`src/rtl/muxn_pkg.sv`:
```
// Shared types and limits for the parametrised result-select pipeline.
package muxn_pkg;

  typedef enum logic [1:0] {
    EMPTY = 2'd0,
    ONE   = 2'd1,
    FULL  = 2'd2
  } buf_state_t;

  localparam int unsigned MAX_NUM_IN = 16;

endpackage

```
`src/rtl/muxn_sel.sv`:
```
// Combinational N:1 selector; out-of-range selects clamp to the last input and flag sel_err_o.
module muxn_sel
  import muxn_pkg::*;
#(
  parameter int unsigned WIDTH  = 32,
  parameter int unsigned NUM_IN = 3,
  parameter int unsigned SEL_W  = $clog2(NUM_IN)
) (
  input  logic [NUM_IN*WIDTH-1:0] in_data_i,
  input  logic [SEL_W-1:0]        sel_i,
  output logic [WIDTH-1:0]        data_o,
  output logic                    sel_err_o
);

  logic [31:0] sel_ext;

  always_comb begin
    sel_ext   = 32'(sel_i);
    sel_err_o = (sel_ext >= NUM_IN);
    data_o    = in_data_i[(NUM_IN-1)*WIDTH +: WIDTH];
    for (int i = 0; i < int'(NUM_IN) - 1; i++) begin
      if (sel_ext == 32'(i)) begin
        data_o = in_data_i[i*WIDTH +: WIDTH];
      end
    end
  end

endmodule

```
`src/rtl/muxn_pipe.sv`:
```
// N-input selector with a registered, valid/ready output stage backed by a 2-entry skid buffer
// and a saturating count of out-of-range selects.
module muxn_pipe
  import muxn_pkg::*;
#(
  parameter int unsigned WIDTH     = 32,
  parameter int unsigned NUM_IN    = 3,
  parameter int unsigned SEL_W     = $clog2(NUM_IN),
  parameter int unsigned ERR_CNT_W = 8
) (
  input  logic                    clk,
  input  logic                    rst_n,
  input  logic [NUM_IN*WIDTH-1:0] in_data,
  input  logic [SEL_W-1:0]        in_sel,
  input  logic                    in_valid,
  output logic                    in_ready,
  output logic [WIDTH-1:0]        out_data,
  output logic                    out_sel_err,
  output logic                    out_valid,
  input  logic                    out_ready,
  output logic [ERR_CNT_W-1:0]    err_cnt,
  input  logic                    err_cnt_clr
);

  buf_state_t           state_q, state_d;
  logic [WIDTH-1:0]     main_data_q, main_data_d;
  logic                 main_err_q, main_err_d;
  logic [WIDTH-1:0]     skid_data_q, skid_data_d;
  logic                 skid_err_q, skid_err_d;
  logic [ERR_CNT_W-1:0] err_cnt_q, err_cnt_d;

  logic [WIDTH-1:0] sel_data;
  logic             sel_err;
  logic             in_xfer;
  logic             out_xfer;

  muxn_sel #(
    .WIDTH  (WIDTH),
    .NUM_IN (NUM_IN),
    .SEL_W  (SEL_W)
  ) u_sel (
    .in_data_i (in_data),
    .sel_i     (in_sel),
    .data_o    (sel_data),
    .sel_err_o (sel_err)
  );

  // Ready comes from registered state only, so out_ready never reaches in_ready combinationally.
  assign in_ready    = (state_q != FULL);
  assign out_valid   = (state_q != EMPTY);
  assign out_data    = main_data_q;
  assign out_sel_err = main_err_q;
  assign err_cnt     = err_cnt_q;

  assign in_xfer  = in_valid & in_ready;
  assign out_xfer = out_valid & out_ready;

  always_comb begin
    state_d     = state_q;
    main_data_d = main_data_q;
    main_err_d  = main_err_q;
    skid_data_d = skid_data_q;
    skid_err_d  = skid_err_q;
    unique case (state_q)
      EMPTY: begin
        if (in_xfer) begin
          main_data_d = sel_data;
          main_err_d  = sel_err;
          state_d     = ONE;
        end
      end
      ONE: begin
        if (in_xfer && out_xfer) begin
          main_data_d = sel_data;
          main_err_d  = sel_err;
        end else if (out_xfer) begin
          state_d = EMPTY;
        end else if (in_xfer) begin
          skid_data_d = sel_data;
          skid_err_d  = sel_err;
          state_d     = FULL;
        end
      end
      FULL: begin
        if (out_xfer) begin
          main_data_d = skid_data_q;
          main_err_d  = skid_err_q;
          state_d     = ONE;
        end
      end
      default: state_d = EMPTY;
    endcase
  end

  always_comb begin
    err_cnt_d = err_cnt_q;
    if (err_cnt_clr) begin
      err_cnt_d = '0;
    end else if (in_xfer && sel_err && (err_cnt_q != {ERR_CNT_W{1'b1}})) begin
      err_cnt_d = err_cnt_q + 1'b1;
    end
  end

  always_ff @(posedge clk or negedge rst_n) begin
    if (!rst_n) begin
      state_q     <= EMPTY;
      main_data_q <= '0;
      main_err_q  <= 1'b0;
      skid_data_q <= '0;
      skid_err_q  <= 1'b0;
      err_cnt_q   <= '0;
    end else begin
      state_q     <= state_d;
      main_data_q <= main_data_d;
      main_err_q  <= main_err_d;
      skid_data_q <= skid_data_d;
      skid_err_q  <= skid_err_d;
      err_cnt_q   <= err_cnt_d;
    end
  end

endmodule
```
`config.mk`:
```
export PLATFORM = ihp-sg13g2
export DESIGN_NAME = muxn_pipe
export DESIGN_NICKNAME = d
export VERILOG_FILES = /design/src/rtl/muxn_pkg.sv /design/src/rtl/muxn_sel.sv /design/src/rtl/muxn_pipe.sv
export SDC_FILE = /design/constraint.sdc
export NUM_CORES = 1
export LEC_CHECK = 0
export ABC_CLOCK_PERIOD_IN_PS = 1400
export BUFFER_PORTS_ARGS = -buffer_cell sg13g2_buf_2
export CAP_MARGIN = 10
export CORE_ASPECT_RATIO = 0.75
export CORE_MARGIN = 18
export CORE_UTILIZATION = 40
export DETAILED_ROUTE_END_ITERATION = 10
export PLACE_DENSITY_LB_ADDON = 0.3
export SLEW_MARGIN = 30
export SYNTH_ARGS = -nofsm -noshare
export SYNTH_HDL_FRONTEND = slang
export SYNTH_SLANG_ARGS = --single-unit
export TNS_END_PERCENT = 50
```
`constraint.sdc`:
```
create_clock -name clk -period 1.4 [get_ports clk]
set_clock_uncertainty 0.05 [all_clocks]
set_input_delay 0.28 -clock clk [delete_from_list [all_inputs] [get_ports clk]]
set_output_delay 0.28 -clock clk [all_outputs]
set_load 0.005 [all_outputs]
```
==> flow_metrics.py, run 1 <==
metrics = {
    "placement": {
        "io_buffers": 145,
        "placed_area_mm2": 0.00904,
        "place.gp.congestion": 0.559,
        "dpl.hpwl_mm": 14.2,
    },
    "yosys": {
        "yosysTopAreaCellShare": 0.504,
        "syn_inst": 461,
        "synth_cell_types": 25,
        "synth.most_common_cell": "dfrbpq_1",
        "ys.warnings.count": 1,
        "yosys_register_bits": 76,
        "synth_top_area_cell": "dfrbpq_1",
        "synth_seq_area_share": 0.504,
        "syn_nets": 564,
        "syn_area_mm2": 0.00739,
        "synth_common_cells": "dfrbpq_1, o21ai_1, nand2b_1",
        "syn_avg_cell_area_um2": 16.0,
        "ys.flop_type": "dfrbpq_1",
        "synth_area_leaders": "dfrbpq_1, o21ai_1, mux2_1, nand2b_1, a22oi_1",
    },
    "global_route": {
        "overflow": 0,
        "grt_max_degree": 17,
        "grt_usage": 0.0780,
        "antenna_found_initial": 0,
        "grt_pass1_wl_mm": 26.3,
        "grt_pass1_vias": 4067,
    },
    "pwr": {
        "pwr-share-clk": 0.313,
        "p_comb_frac": 0.160,
        "power.internal_w": 0.00615,
        "ir_worst_vdd_mv": 6.65,
        "power.density_mw_per_mm2": 783,
        "pwr-share-seq": 0.527,
        "p_switching_w": 0.00155,
        "swShare": 0.201,
        "leakagePower_nw": 572,
    },
    "cells_and_area": {
        "drive_above_1_share": 0.281,
        "fillers": 972,
        "diodes": 0,
        "num-nets-final": 770,
        "fin_area_mm2": 0.00983,
        "ff_latch_area_mm2": 0.00372,
        "multi_input_area_mm2": 0.00314,
        "area_growth_pct": 33.0,
        "postLayoutCoreUtil": 0.554,
    },
    "drt": {
        "vias_per_cell": 5.68,
        "drt_iter0_markers": 123,
        "dr.pass1.iters": 4,
        "wirelength_mm": 17.3,
        "ant_nets": 0,
        "wl_per_cell_um": 25.8,
        "vias": 3797,
        "route.detailed.drc": 0,
    },
    "worst_hold_path": {
        "hp-class": "in -> reg",
        "hold_start": "out_ready",
    },
    "timing": {
        "tightest_slew_ps": 236,
        "fin_crit_sh": 0.897,
        "hold_viol": 0,
        "fmax_mhz": 796,
        "rsz0062_at_grt": "no",
        "relSlewSlack": 0.906,
        "final_max_slew_viol_count": 0,
        "min_period_ps": 1260,
        "drv_fanout": 1,
        "setup-violations-final": 0,
    },
    "die": {
        "fp.dieW_um": 193,
        "initial_core_util": 0.416,
        "die_h_um": 154,
        "io_pins": 146,
        "num_tap_cells": 0,
        "row_count": 30,
        "dieArea_mm2": 0.0297,
        "core_mm2": 0.0177,
    },
    "cts": {
        "cts_tree": "done",
        "clock_tree.root_cell": "buf_8",
        "cts_buffers": 17,
        "cts_sinks": 76,
        "path_clk_slew_ps": 30,
        "clk_latency_ps": 290,
        "h-tree-depth": 4,
        "clockBufferDepth": 2,
        "hold_buffers": 0,
    },
    "worst_setup_path": {
        "crit_start": "state_q[1]$_DFFE_PN0P_",
        "end_kind": "primary output",
        "worstPathRequired_ps": 1070,
        "worstPathArrival_ps": 930,
        "cpPeakStageDelay_ps": 220,
        "r2r_start": "state_q[0]$_DFFE_PN0P_",
        "crit_chain": "nor2b_2, inv_2, buf_4, buf_2",
        "cp_max_fo": 7,
        "slowest_stage": "dfrbpq_2",
        "start_kind": "register",
        "crit_type": "reg -> out",
    },
    "outcome": {
        "run_status": "complete, but fails checks",
        "violations": "fanout limit",
    },
    "run": {
        "max_cap_viol_count": 0,
    },
}
layout make-up:
type | instances | share of cell area
sequential | 76 | 0.379
inverter | 38 | 0.0212
clock buffer | 17 | 0.0762
timing repair buffer | 226 | 0.202
multi-input combinational | 308 | 0.319
clock inverter | 4 | 0.00221
critical path: cells and delay by family (launching register included):
kind,cells,cell delay [ps]
buffers and inverters,3,270
DFF,1,220
and+or+nand+nor,1,140
logic make-up (layout without fill, tap and decap cells):
| family | count (synthesis) | after routing | share of synthesized area |
|---|---|---|---|
| AO/OA/AOI/OAI | 144 | 144 | 0.187 |
| multiplexers | 34 | 34 | 0.0835 |
| XOR/XNOR | 1 | 1 | 0.00196 |
| flip-flops | 76 | 76 | 0.504 |
| buffers and inverters | 77 | 285 | 0.0719 |
| AND/OR/NAND/NOR | 129 | 129 | 0.152 |
flip-flops by register name (all words and copies together), names as in the netlist:
| name | flops |
|---|---|
| out_data | 32 |
| skid_data_q | 32 |
| out_sel_err | 1 |
| state_q | 2 |
| err_cnt | 8 |
| skid_err_q | 1 |
repair_timing:
item | 4_1_cts | 5_1_grt
endpoints found under the setup margin | 1 | 1
setup buffers | 0 | 2
resized for setup | 1 | 1
endpoints found under the hold margin | 0 | 0
final timing paths:
check	endpoint	slack, ps	depth (start not counted)
setup / recovery	in_ready	140	4
hold / removal	state_q[1]$_DFFE_PN0P_	110	2
setup reg to reg	out_data[14]$_DFFE_PN0P_	160	7
hold reg to reg	skid_data_q[10]$_DFFE_PN0P_	230	2
max in group asynchronous	out_data[19]$_DFFE_PN0P_	740	3
min in group asynchronous	out_data[20]$_DFFE_PN0P_	290	2
cell usage in the layout (no fill, tap or decap):
cell and instances:
nor3_2 1, a22oi_1 33, and4_1 3, nor3_1 2, xnor2_1 1, a21oi_1 36, nand2b_1 67, mux2_1 34
nor4_1 1, buf_4 3, a221oi_1 2, nand2_1 38, nor2b_2 1, dfrbpq_1 75, o21ai_1 72, nor2_1 5
buf_1 59, nand4_1 1, inv_1 41, dfrbpq_2 1, buf_2 162, buf_16 16, buf_8 3, nand3_1 4
inv_2 1, or2_1 2, and3_1 1, nor2b_1 3, a21o_1 1
power by group through the flow:
stage	Combinational [W]	Sequential, W	Clock, W
CTS	0.00124	0.00406	0.00244
floorplan	0.000643	0.00402	0
detailed placement	0.00124	0.00408	0
finish	0.00123	0.00406	0.00241
global route	0.00140	0.00411	0.00253
global placement	0.00120	0.00407	0
through the flow:
stage	total power, W	TNS, ps	std cells	setup WS [ps]	hold slack [ps]
2_1_floorplan	0.00467	0	461	174	213
3_3_place_gp	0.00527	-18.0	645	-18.0	221
3_5_place_dp	0.00532	0	646	10.7	226
4_1_cts	0.00775	0	667	24.4	93.5
5_1_grt	0.00804	0	669	31.3	81.0
6_report	0.00770	0	669	144	107
layer usage:
layer	vias to the layer above	routed length (um)	GRT usage	part of all wire
Metal1	2049	-	-	-
Metal2	1678	8720	0.177	0.51
Metal3	70	8190	0.136	0.48
Metal4	0	333	0.00238	0.019
Metal5	-	0	0	0
No activity file was read; power rests on OpenSTA's default activity.
==> inputs of run 2 (changes only) <==
- SETUP_SLACK_MARGIN: default -> 0.4
==> flow_metrics.py, run 2 (synthesis results as in run 1) <==
metrics = {
    "outcome": {
        "run_status": "complete, but fails checks",
        "violations": "fanout limit",
    },
    "placement": {
        "io_buffers": 145,
        "place.gp.congestion": 0.557,
        "dpl.hpwl_mm": 13.8,
        "pre_cts_slack_ps": -157,
    },
    "cts": {
        "cts_tree": "done",
        "h-tree-depth": 4,
        "cts_sinks": 76,
        "path_clk_slew_ps": 30,
        "clock_tree.root_cell": "buf_8",
        "clk_latency_ps": 290,
        "clockBufferDepth": 2,
        "cts_buffers": 17,
        "hold_buffers": 0,
    },
    "global_route": {
        "grt_max_degree": 17,
        "antenna_found_initial": 0,
        "grt_usage": 0.0787,
        "overflow": 0,
        "grt_pass1_vias": 4145,
        "grt_pass1_wl_mm": 26.8,
    },
    "die": {
        "core_mm2": 0.0177,
        "dieArea_mm2": 0.0297,
        "fp.dieW_um": 193,
        "initial_core_util": 0.416,
        "row_count": 30,
        "num_tap_cells": 0,
        "io_pins": 146,
        "die_h_um": 154,
    },
    "worst_setup_path": {
        "worstRegToRegCells": 7,
        "crit_start": "state_q[0]$_DFFE_PN0P_",
        "crit_chain": "buf_2, or2_1, buf_2",
        "r2r_start": "state_q[0]$_DFFE_PN0P_",
        "start_kind": "register",
        "crit_family": "flip-flops",
        "critPathMostFrequentCell": "buf_2",
        "cpPeakStageDelay_ps": 200,
        "path_buf_inv": 2,
        "end_kind": "primary output",
        "cp_num_cells": 3,
        "slowest_stage": "dfrbpq_2",
        "worstPathArrival_ps": 760,
        "crit_type": "reg -> out",
        "cp_max_fo": 5,
        "worstPathRequired_ps": 1070,
    },
    "pwr": {
        "power.density_mw_per_mm2": 755,
        "leakagePower_nw": 543,
        "ir_worst_vdd_mv": 27.8,
        "p_total_w": 0.00800,
    },
    "timing": {
        "layout_setup_ws_ps": 311,
        "drv_fanout": 1,
        "setup-violations-final": 0,
        "hold_viol": 0,
        "fmax_mhz": 918,
        "final_max_slew_viol_count": 0,
        "holdWs_ps": 128,
        "min_period_ps": 1090,
        "fin_crit_sh": 0.778,
        "relSlewSlack": 0.909,
        "rsz0062_at_grt": "yes",
        "tightest_slew_ps": 228,
    },
    "cells_and_area": {
        "layout_common_cells": "buf_2, o21ai_1, dfrbpq_1",
        "area_growth_pct": 43.4,
        "num-nets-final": 785,
        "postLayoutCoreUtil": 0.597,
        "drive_above_1_share": 0.339,
        "layout_commonest_cell": "buf_2",
        "diodes": 0,
    },
    "drt": {
        "vias": 3824,
        "wl_per_cell_um": 25.9,
        "drt_iter0_markers": 187,
        "dr.pass1.iters": 4,
        "ant_nets": 0,
        "route.detailed.drc": 0,
        "wirelength_mm": 17.7,
        "vias_per_cell": 5.59,
    },
    "worst_hold_path": {
        "hold_depth": 2,
        "hp-class": "in -> reg",
        "hold_start": "out_ready",
    },
    "run": {
        "max_cap_viol_count": 0,
    },
}
## run 2: repair_timing
| item | in CTS | in global routing |
|---|---|---|
| gates resized for setup | 46 | 47 |
| pin swaps | 4 | 18 |
| gates cloned | 0 | 0 |
| setup buffers | 13 | 6 |
| endpoints found under the setup margin | 73 | 77 |
## run 2: power by group
part | internal, W | switching [W]
Sequential | 0.00383 | 0.000251
Clock | 0.00171 | 0.000716
Combinational | 0.000819 | 0.000667
## run 2: metrics by stage
stage / instances / cell area, um^2 / setup TNS [ps]
3_5_place_dp: 644 / 9060 / -2650
5_1_grt: 684 / 10600 / 0
4_1_cts: 678 / 10200 / 0
6_report: 684 / 10600 / 0
3_3_place_gp: 643 / 9050 / 0
2_1_floorplan: 461 / 7470 / 0
## run 2: worst paths after layout
path                       slack [ps]                          end
hold / removal                    130       state_q[1]$_DFFE_PN0P_
hold reg to reg                   240  skid_data_q[27]$_DFFE_PN0P_
max in group asynchronous         680  skid_data_q[27]$_DFFE_PN0P_
setup reg to reg                  330  skid_data_q[12]$_DFFE_PN0P_
setup / recovery                  310                    out_valid
min in group asynchronous         170  skid_data_q[21]$_DFFE_PN0P_
## run 2: final cells by class
| type | count | area (um^2) |
|---|---|---|
| multi-input cells | 308 | 3200 |
| flip-flops and latches | 76 | 3730 |
| clock buffers | 17 | 749 |
| clock inverters | 4 | 21.8 |
| repair buffers | 241 | 2680 |
| inverters | 38 | 209 |
| fillers | 921 | 7150 |
## run 2: routing by layer
metal / track usage / routed length (um)
Metal3: 0.130 / 7790
Metal2: 0.190 / 9660
Metal4: 0.000447 / 229
Metal5: 0 / 0
==> inputs of run 3 (changes only) <==
- ABC_CLOCK_PERIOD_IN_PS: 1400 -> 960
- clock period: 1.4 -> 0.96 ns (I/O delays scaled with it)
==> flow_metrics.py, run 3 (synthesis results as in run 1) <==
metrics = {
    "worst_setup_path": {
        "slowest_stage": "dfrbpq_2",
        "start_kind": "register",
        "critPathMostFrequentCell": "buf_1",
        "crit_chain": "buf_1, nor2b_1, buf_2, buf_1, buf_1, buf_1, buf_1, buf_1, buf_1, a21oi_2, o21ai_1",
        "worstPathArrival_ps": 1260,
        "cpPeakStageDelay_ps": 190,
        "worstPathRequired_ps": 1080,
        "cp_max_fo": 4,
        "worstRegToRegCells": 11,
        "crit_type": "reg -> reg",
        "end_kind": "register",
    },
    "cts": {
        "cts_sinks": 76,
        "cts_buffers": 17,
        "clock_tree.root_cell": "buf_8",
        "clk_latency_ps": 300,
        "clockBufferDepth": 2,
        "cts_tree": "done",
        "h-tree-depth": 4,
        "path_clk_slew_ps": 30,
    },
    "run": {
        "max_cap_viol_count": 0,
    },
    "outcome": {
        "violations": "fanout limit, setup timing",
        "run_status": "complete, but fails checks",
    },
    "placement": {
        "place.gp.congestion": 0.563,
        "dpl.hpwl_mm": 14.4,
        "placed_area_mm2": 0.00965,
        "pre_cts_slack_ps": -239,
        "io_buffers": 145,
    },
    "cells_and_area": {
        "ff_latch_area_mm2": 0.00377,
        "fillers": 849,
        "diodes": 0,
        "area_growth_pct": 57.1,
        "fin_area_mm2": 0.0116,
        "num-nets-final": 828,
        "drive_above_1_share": 0.403,
        "multi_input_area_mm2": 0.00330,
        "layout_commonest_cell": "buf_2",
        "layout_common_cells": "buf_2, o21ai_1, buf_1",
    },
    "global_route": {
        "grt_max_degree": 17,
        "grt_pass1_vias": 4306,
        "overflow": 0,
        "grt_pass1_wl_mm": 29.0,
        "grt_usage": 0.0851,
        "antenna_found_initial": 0,
    },
    "timing": {
        "fin_crit_sh": 1.19,
        "layout_setup_ws_ps": -180,
        "setup_tns_ps": -6150,
        "hold_viol": 0,
        "final_max_slew_viol_count": 0,
        "min_period_ps": 1140,
        "tightest_slew_ps": 200,
        "setup-violations-final": 75,
        "drv_fanout": 1,
        "fmax_mhz": 877,
        "rsz0062_at_grt": "yes",
        "relSlewSlack": 0.920,
        "holdWs_ps": 18.2,
    },
    "die": {
        "row_count": 30,
        "io_pins": 146,
        "core_mm2": 0.0177,
        "initial_core_util": 0.416,
        "dieArea_mm2": 0.0297,
        "num_tap_cells": 0,
        "fp.dieW_um": 193,
        "die_h_um": 154,
    },
    "drt": {
        "wirelength_mm": 19.0,
        "dr.pass1.iters": 4,
        "vias_per_cell": 5.57,
        "route.detailed.drc": 0,
        "drt_iter0_markers": 206,
        "wl_per_cell_um": 26.1,
        "vias": 4047,
        "ant_nets": 0,
    },
    "pwr": {
        "p_total_w": 0.0122,
        "ir_worst_vdd_mv": 39.9,
        "leakagePower_nw": 504,
        "power.density_mw_per_mm2": 1050,
    },
    "worst_hold_path": {
        "hold_depth": 2,
        "hp-class": "in -> reg",
    },
}
==> run 3: final timing paths <==
path	from	end	slack [ps]
setup / recovery	state_q[1]$_DFFE_PN0P_	state_q[0]$_DFFE_PN0P_	-180
hold / removal	err_cnt_clr	err_cnt[7]$_DFFE_PN0P_	20
setup reg to reg	state_q[1]$_DFFE_PN0P_	state_q[0]$_DFFE_PN0P_	-180
hold reg to reg	skid_err_q$_DFFE_PN0P_	skid_err_q$_DFFE_PN0P_	230
max in group asynchronous	rst_n	err_cnt[3]$_DFFE_PN0P_	460
min in group asynchronous	rst_n	err_cnt[0]$_DFFE_PN0P_	160
==> run 3: critical path, delay by kind of cell (launching register included) <==
kind            cells  cell delay, ps
compound gates      2             110
buf+inv             8             590
flops               1             190
simple gates        1              80
==> run 3: cell type report <==
type                            count  share of cell area
Sequential cell                    76               0.325
Clock buffer                       17              0.0645
Inverter                           38              0.0189
Multi-Input combinational cell    308               0.284
Clock inverter                      4             0.00187
Timing Repair Buffer              284               0.306
==> run 3: through the flow <==
| step | utilization | instances |
|---|---|---|
| 5_1_grt | 0.654 | 727 |
| 4_1_cts | 0.634 | 723 |
| 3_5_place_dp | 0.544 | 685 |
| 3_3_place_gp | 0.544 | 685 |
| 6_report | 0.654 | 727 |
| 2_1_floorplan | - | 461 |
==> run 3: timing repair <==
action / in CTS / in global routing
setup buffers: 17 / 4
hold buffers: 0 / 0
endpoints found under the setup margin: 119 / 119
pin swaps: 49 / 13
resized for setup: 87 / 42
==> run 3: metal layers <==
layer,GRT usage,vias to the layer above,wire length [um]
Metal5,0,-,0
Metal4,0.00387,0,391
Metal3,0.141,58,8610
Metal2,0.202,1827,10000
Metal1,-,2162,-
==> run 3: power breakdown <==
group / switching (W) / total (W) / internal (W)
Sequential: 0.000409 / 0.00605 / 0.00564
Combinational: 0.00107 / 0.00261 / 0.00154
Clock: 0.00107 / 0.00357 / 0.00250
Total: 0.00255 / 0.0122 / 0.00968
